<file path="src/rtl/egress_collector.sv">
// egress_collector: tagged output queue behind an arbiter.
// Captures each granted word with its source tag, presents the queue head over
// valid/ready, gates the arbiter's requests by remaining queue credit, and
// flags multi-hot grants and grants that arrive with no space.
// Optional per-source delivered-word counters: define EGRESS_STATS_EN.
module egress_collector #(
  parameter int NUM_REQS = 2,
  parameter int WIDTH    = 8,
  parameter int DEPTH    = 4,
  parameter int SW       = (NUM_REQS > 1) ? $clog2(NUM_REQS) : 1
) (
  input  logic                     clk,
  input  logic                     rst,
  input  logic [NUM_REQS-1:0]      reqs_in,
  output logic [NUM_REQS-1:0]      reqs_out,
  input  logic [NUM_REQS-1:0]      gnt,
  input  logic [WIDTH-1:0]         data_in,
  output logic                     out_vld,
  input  logic                     out_rdy,
  output logic [WIDTH-1:0]         out_data,
  output logic [SW-1:0]            out_src,
  output logic [$clog2(DEPTH):0]   count,
  output logic                     err_multi,
  output logic                     err_ovf,
  input  logic                     stat_clr,
  output logic [NUM_REQS*16-1:0]   stat_counts
);

  localparam int PW = $clog2(DEPTH);
  localparam int CW = PW + 1;
  localparam int EW = WIDTH + SW;

  logic [EW-1:0]   mem [DEPTH];
  logic [PW-1:0]   wr_ptr;
  logic [PW-1:0]   rd_ptr;
  logic [CW-1:0]   cnt;

  logic [SW-1:0]   src_tag;
  logic            tag_found;
  logic            push_req;
  logic            push_ok;
  logic            push_ovf;
  logic            pop;
  logic            multi_hot;
  logic [EW-1:0]   head;

  // Source tag is the index of the lowest set grant bit.
  always_comb begin
    src_tag   = '0;
    tag_found = 1'b0;
    for (int unsigned i = 0; i < NUM_REQS; i++) begin
      if (gnt[i] && !tag_found) begin
        src_tag   = SW'(i);
        tag_found = 1'b1;
      end
    end
  end

  // Push/pop qualification; a full queue still accepts a word when the head
  // leaves in the same cycle.
  always_comb begin
    push_req  = |gnt;
    multi_hot = |(gnt & (gnt - NUM_REQS'(1)));
    pop       = out_vld && out_rdy;
    push_ok   = push_req && ((cnt < CW'(DEPTH)) || pop);
    push_ovf  = push_req && !push_ok;
  end

  // Queue storage; contents need no reset since out_vld qualifies them.
  always_ff @(posedge clk) begin
    if (push_ok) begin
      mem[wr_ptr] <= {src_tag, data_in};
    end
  end

  // Pointers and occupancy.
  always_ff @(posedge clk or posedge rst) begin
    if (rst) begin
      wr_ptr <= '0;
      rd_ptr <= '0;
      cnt    <= '0;
    end else begin
      if (push_ok) begin
        wr_ptr <= wr_ptr + PW'(1);
      end
      if (pop) begin
        rd_ptr <= rd_ptr + PW'(1);
      end
      case ({push_ok, pop})
        2'b10:   cnt <= cnt + CW'(1);
        2'b01:   cnt <= cnt - CW'(1);
        default: cnt <= cnt;
      endcase
    end
  end

  // Sticky protocol-violation flags, cleared only by reset.
  always_ff @(posedge clk or posedge rst) begin
    if (rst) begin
      err_multi <= 1'b0;
      err_ovf   <= 1'b0;
    end else begin
      if (multi_hot) begin
        err_multi <= 1'b1;
      end
      if (push_ovf) begin
        err_ovf <= 1'b1;
      end
    end
  end

  // Head presentation straight from storage; zeroed while empty so the
  // outputs are defined after reset without resetting the storage array.
  always_comb begin
    head     = mem[rd_ptr];
    out_vld  = (cnt != '0);
    out_data = out_vld ? head[WIDTH-1:0] : '0;
    out_src  = out_vld ? head[EW-1:WIDTH] : '0;
    count    = cnt;
  end

  // Credit gate: one slot is kept back for a grant already in flight.
  always_comb begin
    reqs_out = (cnt <= CW'(DEPTH - 2)) ? reqs_in : '0;
  end

`ifdef EGRESS_STATS_EN
  logic [15:0] stat_q [NUM_REQS];

  // Per-source delivered-word counters; clear wins over an increment.
  always_ff @(posedge clk or posedge rst) begin
    if (rst) begin
      for (int unsigned i = 0; i < NUM_REQS; i++) begin
        stat_q[i] <= '0;
      end
    end else if (stat_clr) begin
      for (int unsigned i = 0; i < NUM_REQS; i++) begin
        stat_q[i] <= '0;
      end
    end else begin
      for (int unsigned i = 0; i < NUM_REQS; i++) begin
        if (pop && (out_src == SW'(i)) && (stat_q[i] != '1)) begin
          stat_q[i] <= stat_q[i] + 16'd1;
        end
      end
    end
  end

  // Flatten counters onto the output bus, source i at [16i+15:16i].
  always_comb begin
    stat_counts = '0;
    for (int unsigned i = 0; i < NUM_REQS; i++) begin
      stat_counts[i*16 +: 16] = stat_q[i];
    end
  end
`else
  logic unused_stat_clr;

  // Statistics disabled: bus tied off, clear input has no effect.
  always_comb begin
    stat_counts     = '0;
    unused_stat_clr = stat_clr;
  end
`endif

endmodule

</file>
<file path="config.mk">
export PLATFORM = asap7
export DESIGN_NAME = egress_collector
export DESIGN_NICKNAME = d
export VERILOG_FILES = /design/src/rtl/egress_collector.sv
export SDC_FILE = /design/constraint.sdc
export NUM_CORES = 1
export LEC_CHECK = 0
export BUFFER_PORTS_ARGS = -buffer_cell BUFx2_ASAP7_75t_R
export CORE_ASPECT_RATIO = 0.7
export CORE_MARGIN = 1
export CORE_UTILIZATION = 49
export CORNER = TC
export CTS_CLUSTER_SIZE = 30
export DETAILED_ROUTE_END_ITERATION = 8
export GPL_TIMING_DRIVEN = 0
export PLACE_DENSITY_LB_ADDON = 0.2
export SKIP_LAST_GASP = 1
export SYNTH_ARGS = -nofsm -noshare
export SYNTH_HDL_FRONTEND = slang
export SYNTH_SLANG_ARGS = --single-unit
</file>
<file path="constraint.sdc">
# times in ps, capacitances in fF
create_clock -name clk -period 240 [get_ports clk]
set_input_delay 36 -clock clk [delete_from_list [all_inputs] [get_ports clk]]
set_output_delay 36 -clock clk [all_outputs]
set_load 0.5 [all_outputs]
</file>
# [After elaboration in Yosys (flattened, before gate mapping)]
# Memories as Yosys holds them, arrays and structs flattened.
# Index checks and enable logic that the tools add are counted.
[word_totals] register_bits=9 latchBits=0 mem_bits_rw=36 rom_bits=0 in_bits=16 out_inout_bits=49 wordCells=35 mem_count=1
[classes] add_sub_neg=5 n_mul=0 div_mod_pow=0 order_cmp=2 eq_ne=2 shift=0 mux=8 bitwise_logic=1 n_reduce_logical=11
[memory_table] name="mem" words=4 width=9 read_ports=1 rd_clocked_by_memory_dff=0 write_ports=1 line="33" rtl="logic [EW-1:0] mem [DEPTH];"
[ops] operator="$mux 8" count=1
[ops] operator="$pmux 3 s2" count=1
[ops] operator="$mux 1" count=5
[ops] operator="$add 2x1->2 const B" count=2
[ops] operator="$logic_and 1x1->1" count=4
[ops] operator="$reduce_or 2->1" count=2
[ops] operator="$add 3x1->3 const B" count=1
[ops] operator="$le 3x2->1 const B" count=1
[ops] operator="$lt 3x3->1 const B" count=1
[ops] operator="$reduce_bool 3->1" count=1
[ops] operator="$sub 3x1->3 const B" count=1
[ops] operator="$and 2x2->2" count=1
[ops] operator="$eq 2x1->1 const B" count=1
[ops] operator="$eq 2x2->1 const B" count=1
[ops] operator="$logic_not 1->1" count=2
[ops] operator="$mux 2" count=1
[ops] operator="$reduce_bool 2->1" count=1
[ops] operator="$sub 2x1->2 const B" count=1
[ops] operator="$logic_or 1x1->1" count=1

# [Depth between registers and ports, before layout]
# Gate-level depths: netlist of run 1.
[depth] depth_word=6 mapped_depth=7 ltp_nobuf=4

# [Worst setup path before layout of run 1]
# OpenSTA, ideal clock, no wires.
[synth_timing] path_kind="register to output" start="register rd_ptr[1]" end="output port out_data[7]" t_arrival_ps=200.9 slack_ps=3.1 path_stages_with_launch=6 cell_sequence="DFFASRHQNx1 > BUFx2 > BUFx2 > NAND2x1 > OA211x2 > OA21x2"
[synth_via] elab_chain_cells=2
[synth_rtl] item="from (decl)" line="35" rtl="logic [PW-1:0] rd_ptr;"
[synth_rtl] item="from (signal assigned)" line="87" rtl="rd_ptr <= rd_ptr + PW'(1);"
[synth_rtl] item="$mem_v2 4x9"
[synth_rtl] item="$mux 8" line="117" rtl="out_data = out_vld ? head[WIDTH-1:0] : '0;"
[synth_rtl] item="to (decl)" line="20" rtl="output logic [WIDTH-1:0] out_data,"
# Every way passes these cells.

# [Final worst setup path of run 1]
# Ends and elaborated chain as after synthesis.

==> run summary, run 1 <==
status: finished, violations left
failing checks: setup timing
combinational power share: 55.6%
worst rel slew slack: 75.32%
RSZ-0062 raised after global routing: true
Pre-Repair DR Iteration Count: 3
Internal Pwr Total: 0.0009705 W
synthesis-to-finish area growth: 39.31%
max incr delay on CP: 69 ps
wire per inst: 1.757 um
final worst slack: -61.51 ps
DR iter-0 viols: 61
Worst Hold Slack: 1.774 ps
Die Span Y: 9.057 um
Async SR Flop Fraction: 20.00%
switching portion of total power: 34.38%
clk sinks: 45
clk root buf: BUFx2
Mapped Area: 34.86 um^2
CTS Buf Count: 5
Top FF cell, synth: DFFHQNx1
core area: 67.80 um^2
Post-DRT Antenna Nets: 0
PwrDens: 30460 nW/um^2
worst-case clock buffer depth: 2
Max Freq: 3317 MHz
total power draw: 0.001479 W
Mapped Avg Cell Area: 0.1259 um^2
Net Sw Power: 0.0005086 W
kind of start point of the critical path: register
Avg Vias per Cell: 6.049
final hold vios: 0
Buf/Inv on CP: 3
clock power share: 10.3%
# fillers: 343
first-pass GRT wire length: 1.067 mm
Total GRT Usage: 7.707%
Reg power frac: 34.1%
Synth top area share: 30.11%
floorplan row count: 25
die area: 109.4 um^2
M2 GRT Util: 18.81%
Worst Skew: 6.579 ps
Max Transition Viols Final: 0
Worst VDD drop: 12.20 mV
final WL: 787 um
worst skew pair latency: 58 ps
Crit Path Class: register to output port
DP Cell Count: 397
Register-to-Register Path Depth: 9
TNS Setup: -1103 ps
vias in the first global route: 2256
total number of vias: 2710
largest net degree at the start of global routing: 19
worst path cell trace: BUFx6f > BUFx12f > NAND2x1 > OA211x2 > OA21x2 > BUFx2
Pleak: 47.68 nW
DIE WIDTH: 12.08 um
H-tree Lvls: 2
Final nets: 413
Synth Warn #: 1
fin cells: 448
CP endpoint kind: output port
CP Max Fanout: 7
Final period util: 125.6%
DPL Wire Length: 484.5 um
Starting Density: 51.42%
CP required: 204 ps
Slowest-stage cell, CP: DFFASRHQNx1
Boundary Pins: 65
critical path depth: 6
Syn Inst Count: 277
Synth area leaders: DFFHQNx1, NAND2x1, DFFASRHQNx1
max cap viols: 0
post-route minimum period: 301.5 ps
post-synth cell types: 29
top cell type by total area after synthesis: DFFHQNx1
M3 Track Usage GR: 13.81%
Synth top cells by count: BUFx2, NAND2x1, DFFHQNx1, INVx1
WP data arrival: 266 ps
grt total ovfl: 0
n_diodes: 0
most used routing layer: M2
CTS tree: built
Hold Crit Class: input pin to async pin
M4 GRT Util: 2.626%
drt drc: 0
Final Wtd Congestion: 0.5218
Top delay family on crit path: flip-flops
share of cells above drive strength 1: 49.75%
Port Buffers: 31
sequential area share after synthesis: 39.90%
Worst Tran Pin Value: 78.96 ps
pre-CTS setup slack: -34.09 ps
flop and latch count out of synthesis: 45
Final setup viols: 49
Clock Pin Slew Worst Setup and Hold Paths: 47 ps
## area by class of cell
cell class / instances / area (um^2) / area share, %
Tap cell: 50 / 1.458 / 3.002
Clock inverter: 2 / 0.4228 / 0.8706
Inverter: 28 / 1.298 / 2.672
Multi-Input combinational cell: 155 / 16.58 / 34.13
Buffer: 46 / 4.797 / 9.877
Tie cell: 41 / 1.793 / 3.693
Timing Repair Buffer: 75 / 7.509 / 15.46
Sequential cell: 45 / 13.91 / 28.64
Clock buffer: 6 / 0.8019 / 1.651
## per-stage QoR
step,utilization [%],instance area [um^2]
2_1_floorplan,-,36.57
3_3_place_gp,59.42,40.28
3_5_place_dp,59.42,40.28
4_1_cts,64.80,43.93
5_1_grt,71.63,48.57
6_report,71.63,48.57
## state kept, by name, indices dropped and copies added, names as in the netlist
| name | flops |
|---|---|
| rd_ptr | 2 |
| wr_ptr | 2 |
| count | 3 |
| err_ovf | 1 |
| mem | 36 |
| err_multi | 1 |
## cell families (layout without fill, tap and decap cells)
group / after synthesis / in the layout / share of synthesized area, %
AO/OA/AOI/OAI: 75 / 75 / 22.58
XOR/XNOR: 2 / 2 / 0.9201
buffers and inverters: 76 / 157 / 15.81
flip-flops: 45 / 45 / 39.90
other: 2 / 41 / 0.2509
AND/OR/NAND/NOR: 77 / 78 / 20.54
## timing repair
action                                 4_1_cts  5_1_grt
endpoints found under the hold margin       42        0
hold buffers                                11        0
setup buffers                               10       14
gates cloned                                 2        8
setup endpoints to repair                   31       45
resized for setup                           24       55
pin swaps                                    6        3
## power by group through the flow
stage	Clock (W)	Combinational, W	Sequential [W]
floorplan	0	0.000502	0.000497
global placement	0	0.000608	0.000506
detailed placement	0	0.000613	0.000508
CTS	0.000152	0.000692	0.000491
global route	0.000158	0.000855	0.000510
finish	0.000152	0.000823	0.000504
## tightest hold or removal path: cells and delay by family
family | cells | cell delay [ps]
buffers and inverters | 3 | 65
## worst paths after layout
| check | from | to | slack [ps] |
|---|---|---|---|
| worst max-delay path | rd_ptr[1] | out_data[7] | -62 |
| min in group clk | data_in[3] | mem[1][3] | 10 |
| max in group asynchronous | rst | wr_ptr[1] | 213 |
| worst min register to register | mem[1][1] | mem[1][1] | 50 |
| worst min-delay path | rst | err_ovf | 2 |
| worst max register to register | count[2] | count[1] | -25 |
## layer usage
| layer | wire [um] | vias to the layer above | part of all wire [%] |
|---|---|---|---|
| M1 | - | 1064 | - |
| M2 | 315 | 1416 | 40 |
| M3 | 354 | 192 | 45 |
| M4 | 88 | 38 | 11 |
| M5 | 28 | 0 | 3.6 |
| M6 | 0 | 0 | 0 |
| M7 | 0 | - | 0 |
## cell usage in the layout, fill, tap and decap left out, types with 2 or more instances in the layout
| cell | n |
|---|---|
| TIEHIx1 | 9 |
| OR3x1 | 4 |
| DFFHQNx1 | 36 |
| BUFx2 | 77 |
| AND3x4 | 2 |
| DFFASRHQNx1 | 9 |
| BUFx3 | 16 |
| NOR2x1 | 11 |
| TIELOx1 | 32 |
| BUFx6f | 22 |
| NAND2x2 | 6 |
| OA211x2 | 21 |
| OA21x2 | 18 |
| BUFx4f | 3 |
| NOR2x2 | 9 |
| AO21x1 | 21 |
| AO21x2 | 2 |
| AND3x1 | 4 |
| INVx3 | 2 |
| INVx1 | 25 |
| XNOR2x2 | 2 |
| NAND2x1 | 34 |
| BUFx12f | 8 |
| OAI21x1 | 11 |
(Power assumes the default switching activity.)
==> run 2, diff against run 1 <==
--- a/config.mk
+++ b/config.mk
@@ -6,9 +6,11 @@
 export NUM_CORES = 1
 export LEC_CHECK = 0
 export BUFFER_PORTS_ARGS = -buffer_cell BUFx2_ASAP7_75t_R
+export CELL_PAD_IN_SITES_DETAIL_PLACEMENT = 0
+export CELL_PAD_IN_SITES_GLOBAL_PLACEMENT = 2
 export CORE_ASPECT_RATIO = 0.7
 export CORE_MARGIN = 1
-export CORE_UTILIZATION = 49
+export CORE_UTILIZATION = 31
 export CORNER = TC
 export CTS_CLUSTER_SIZE = 30
 export DETAILED_ROUTE_END_ITERATION = 8
==> run summary, run 2 (synthesis gave the netlist of run 1 again) <==
Final Wtd Congestion: 0.5342 (+2.4%)
Max Transition Viols Final: 0 (unchanged)
CTS tree: built
Starting Density: 31.93% (-19 points)
Final nets: 400 (-3.1%)
Pleak: 44.50 nW (-6.7%)
final hold vios: 0 (unchanged)
Max Freq: 3435 MHz (+3.6%)
CTS Buf Count: 5 (unchanged)
CP Max Fanout: 7 (unchanged)
post-route minimum period: 291.1 ps (-10.37 ps)
CP required: 204 ps (about the same)
DPL Wire Length: 534 um (+10%)
PwrDens: 30090 nW/um^2 (-1.2%)
RSZ-0062 raised after global routing: true
worst-case clock buffer depth: 2 (unchanged)
Pre-Repair DR Iteration Count: 4 (+1)
Avg Vias per Cell: 5.556 (-8.2%)
worst rel slew slack: 75.31% (about the same)
die area: 159.5 um^2 (+46%)
Boundary Pins: 65 (unchanged)
hold path cells: 2
Register-to-Register Path Depth: 8 (-1)
Crit Path Class: register to output port
share of cells above drive strength 1: 46.35% (-3.4 points)
DIE WIDTH: 14.67 um (+21%)
Die Span Y: 10.87 um (+20%)
final WL: 791 um (+0.51%)
most common cell after layout, fill and taps aside: BUFx2
Top reg by flops: mem
placed instance area: 40.69 um^2 (+1.0%)
largest net degree at the start of global routing: 13 (-6)
DP Cell Count: 411 (+3.5%)
final instance area: 46.63 um^2 (-4.0%)
reg-to-reg setup timing slack: -10 ps (+15 ps)
kind of start point of the critical path: register
Clock Pin Slew Worst Setup and Hold Paths: 24 ps (-23 ps)
wire per inst: 1.766 um (+0.51%)
CP endpoint kind: output port
WP data arrival: 255 ps (-10 ps)
Total GRT Usage: 5.867% (-1.8 points)
Worst Tran Pin Value: 79.02 ps (+0.05391 ps)
most frequent cells in the layout: BUFx2, DFFHQNx1, NAND2x1, TIELOx1, BUFx6f
first-pass GRT wire length: 1.163 mm (+9.0%)
max reg flops: 36 (unchanged)
drt drc: 0 (unchanged)
clk sinks: 45 (unchanged)
failing checks: setup timing
Port Buffers: 31 (unchanged)
Hold Crit Class: input pin to register
grt total ovfl: 0 (unchanged)
core area: 109.2 um^2 (+61%)
fin cells: 448 (unchanged)
Final period util: 121.3% (-4.3 points)
Worst Skew: 3.001 ps (-3.578 ps)
H-tree Lvls: 2 (unchanged)
Worst VDD drop: 5.856 mV (-52%)
total number of vias: 2489 (-8.2%)
DR iter-0 viols: 22 (-64%)
floorplan row count: 32 (+28%)
TNS Setup: -614.6 ps (+488.0 ps)
vias in the first global route: 2340 (+3.7%)
n_diodes: 0 (unchanged)
Final setup viols: 46 (-6.1%)
status: finished, violations left
worst skew pair latency: 57 ps (-2 ps)
max cap viols: 0 (unchanged)
Post-DRT Antenna Nets: 0 (unchanged)
final worst slack: -51.14 ps (+10.37 ps)
pre-CTS setup slack: -33.99 ps (+0.1020 ps)
synthesis-to-finish area growth: 33.75%
clk root buf: BUFx4
run 2: what timing repair did:
action	in CTS	in global routing
endpoints found under the hold margin	9	0
setup buffers	9	14
resized for setup	16	42
setup endpoints to repair	25	27
cloned	0	7
pin swaps	3	3
hold buffers	1	0
run 2: area by class of cell:
cell class	instances	area, um^2
inverter	28	1.268
tap	64	1.866
timing repair buffer	61	6.124
clock buffer	7	0.6998
buffer	47	4.768
tie	41	1.793
fill	574	62.55
sequential	45	13.91
multi-input combinational	155	16.20
run 2: critical path: stages, from the launching register on:
cell and delay, ps:
DFFASRHQNx1 61, BUFx6f 25, BUFx3 23, NAND2x1 9, OA211x2 35, OA21x2 25, BUFx2 18
run 2: per-stage QoR:
stage          power [W]  hold WS (ps)  util (%)
4_1_cts         0.001305         2.152     39.22
2_1_floorplan  0.0009995         33.59         -
5_1_grt         0.001463        0.7928     42.71
3_3_place_gp    0.001129         51.89     37.27
6_report        0.001403         2.850     42.71
3_5_place_dp    0.001131         52.40     37.27
run 2: path summary, 6_finish.rpt:
kind                            from          end
setup / recovery           rd_ptr[1]  out_data[3]
hold / removal                gnt[1]    err_multi
setup reg to reg            count[2]    mem[0][4]
hold reg to reg            mem[1][6]    mem[1][6]
max in group asynchronous        rst    rd_ptr[0]
min in group asynchronous        rst    err_multi
run 2: report_power, final:
group | switching, W | internal [W] | total [W] | leakage (nW)
Sequential | 0.0000875 | 0.000409 | 0.000497 | 9.93
Clock | 0.0000694 | 0.0000497 | 0.000119 | 0.801
Combinational | 0.000317 | 0.000470 | 0.000787 | 33.8
Total | 0.000474 | 0.000929 | 0.00140 | 44.5
run 2: layer usage:
layer  global-route usage (%)  wire length, um
M5                      1.676               28
M7                          0                0
M3                      10.49              352
M6                          0                0
M4                      2.935               67
M2                      13.76              343
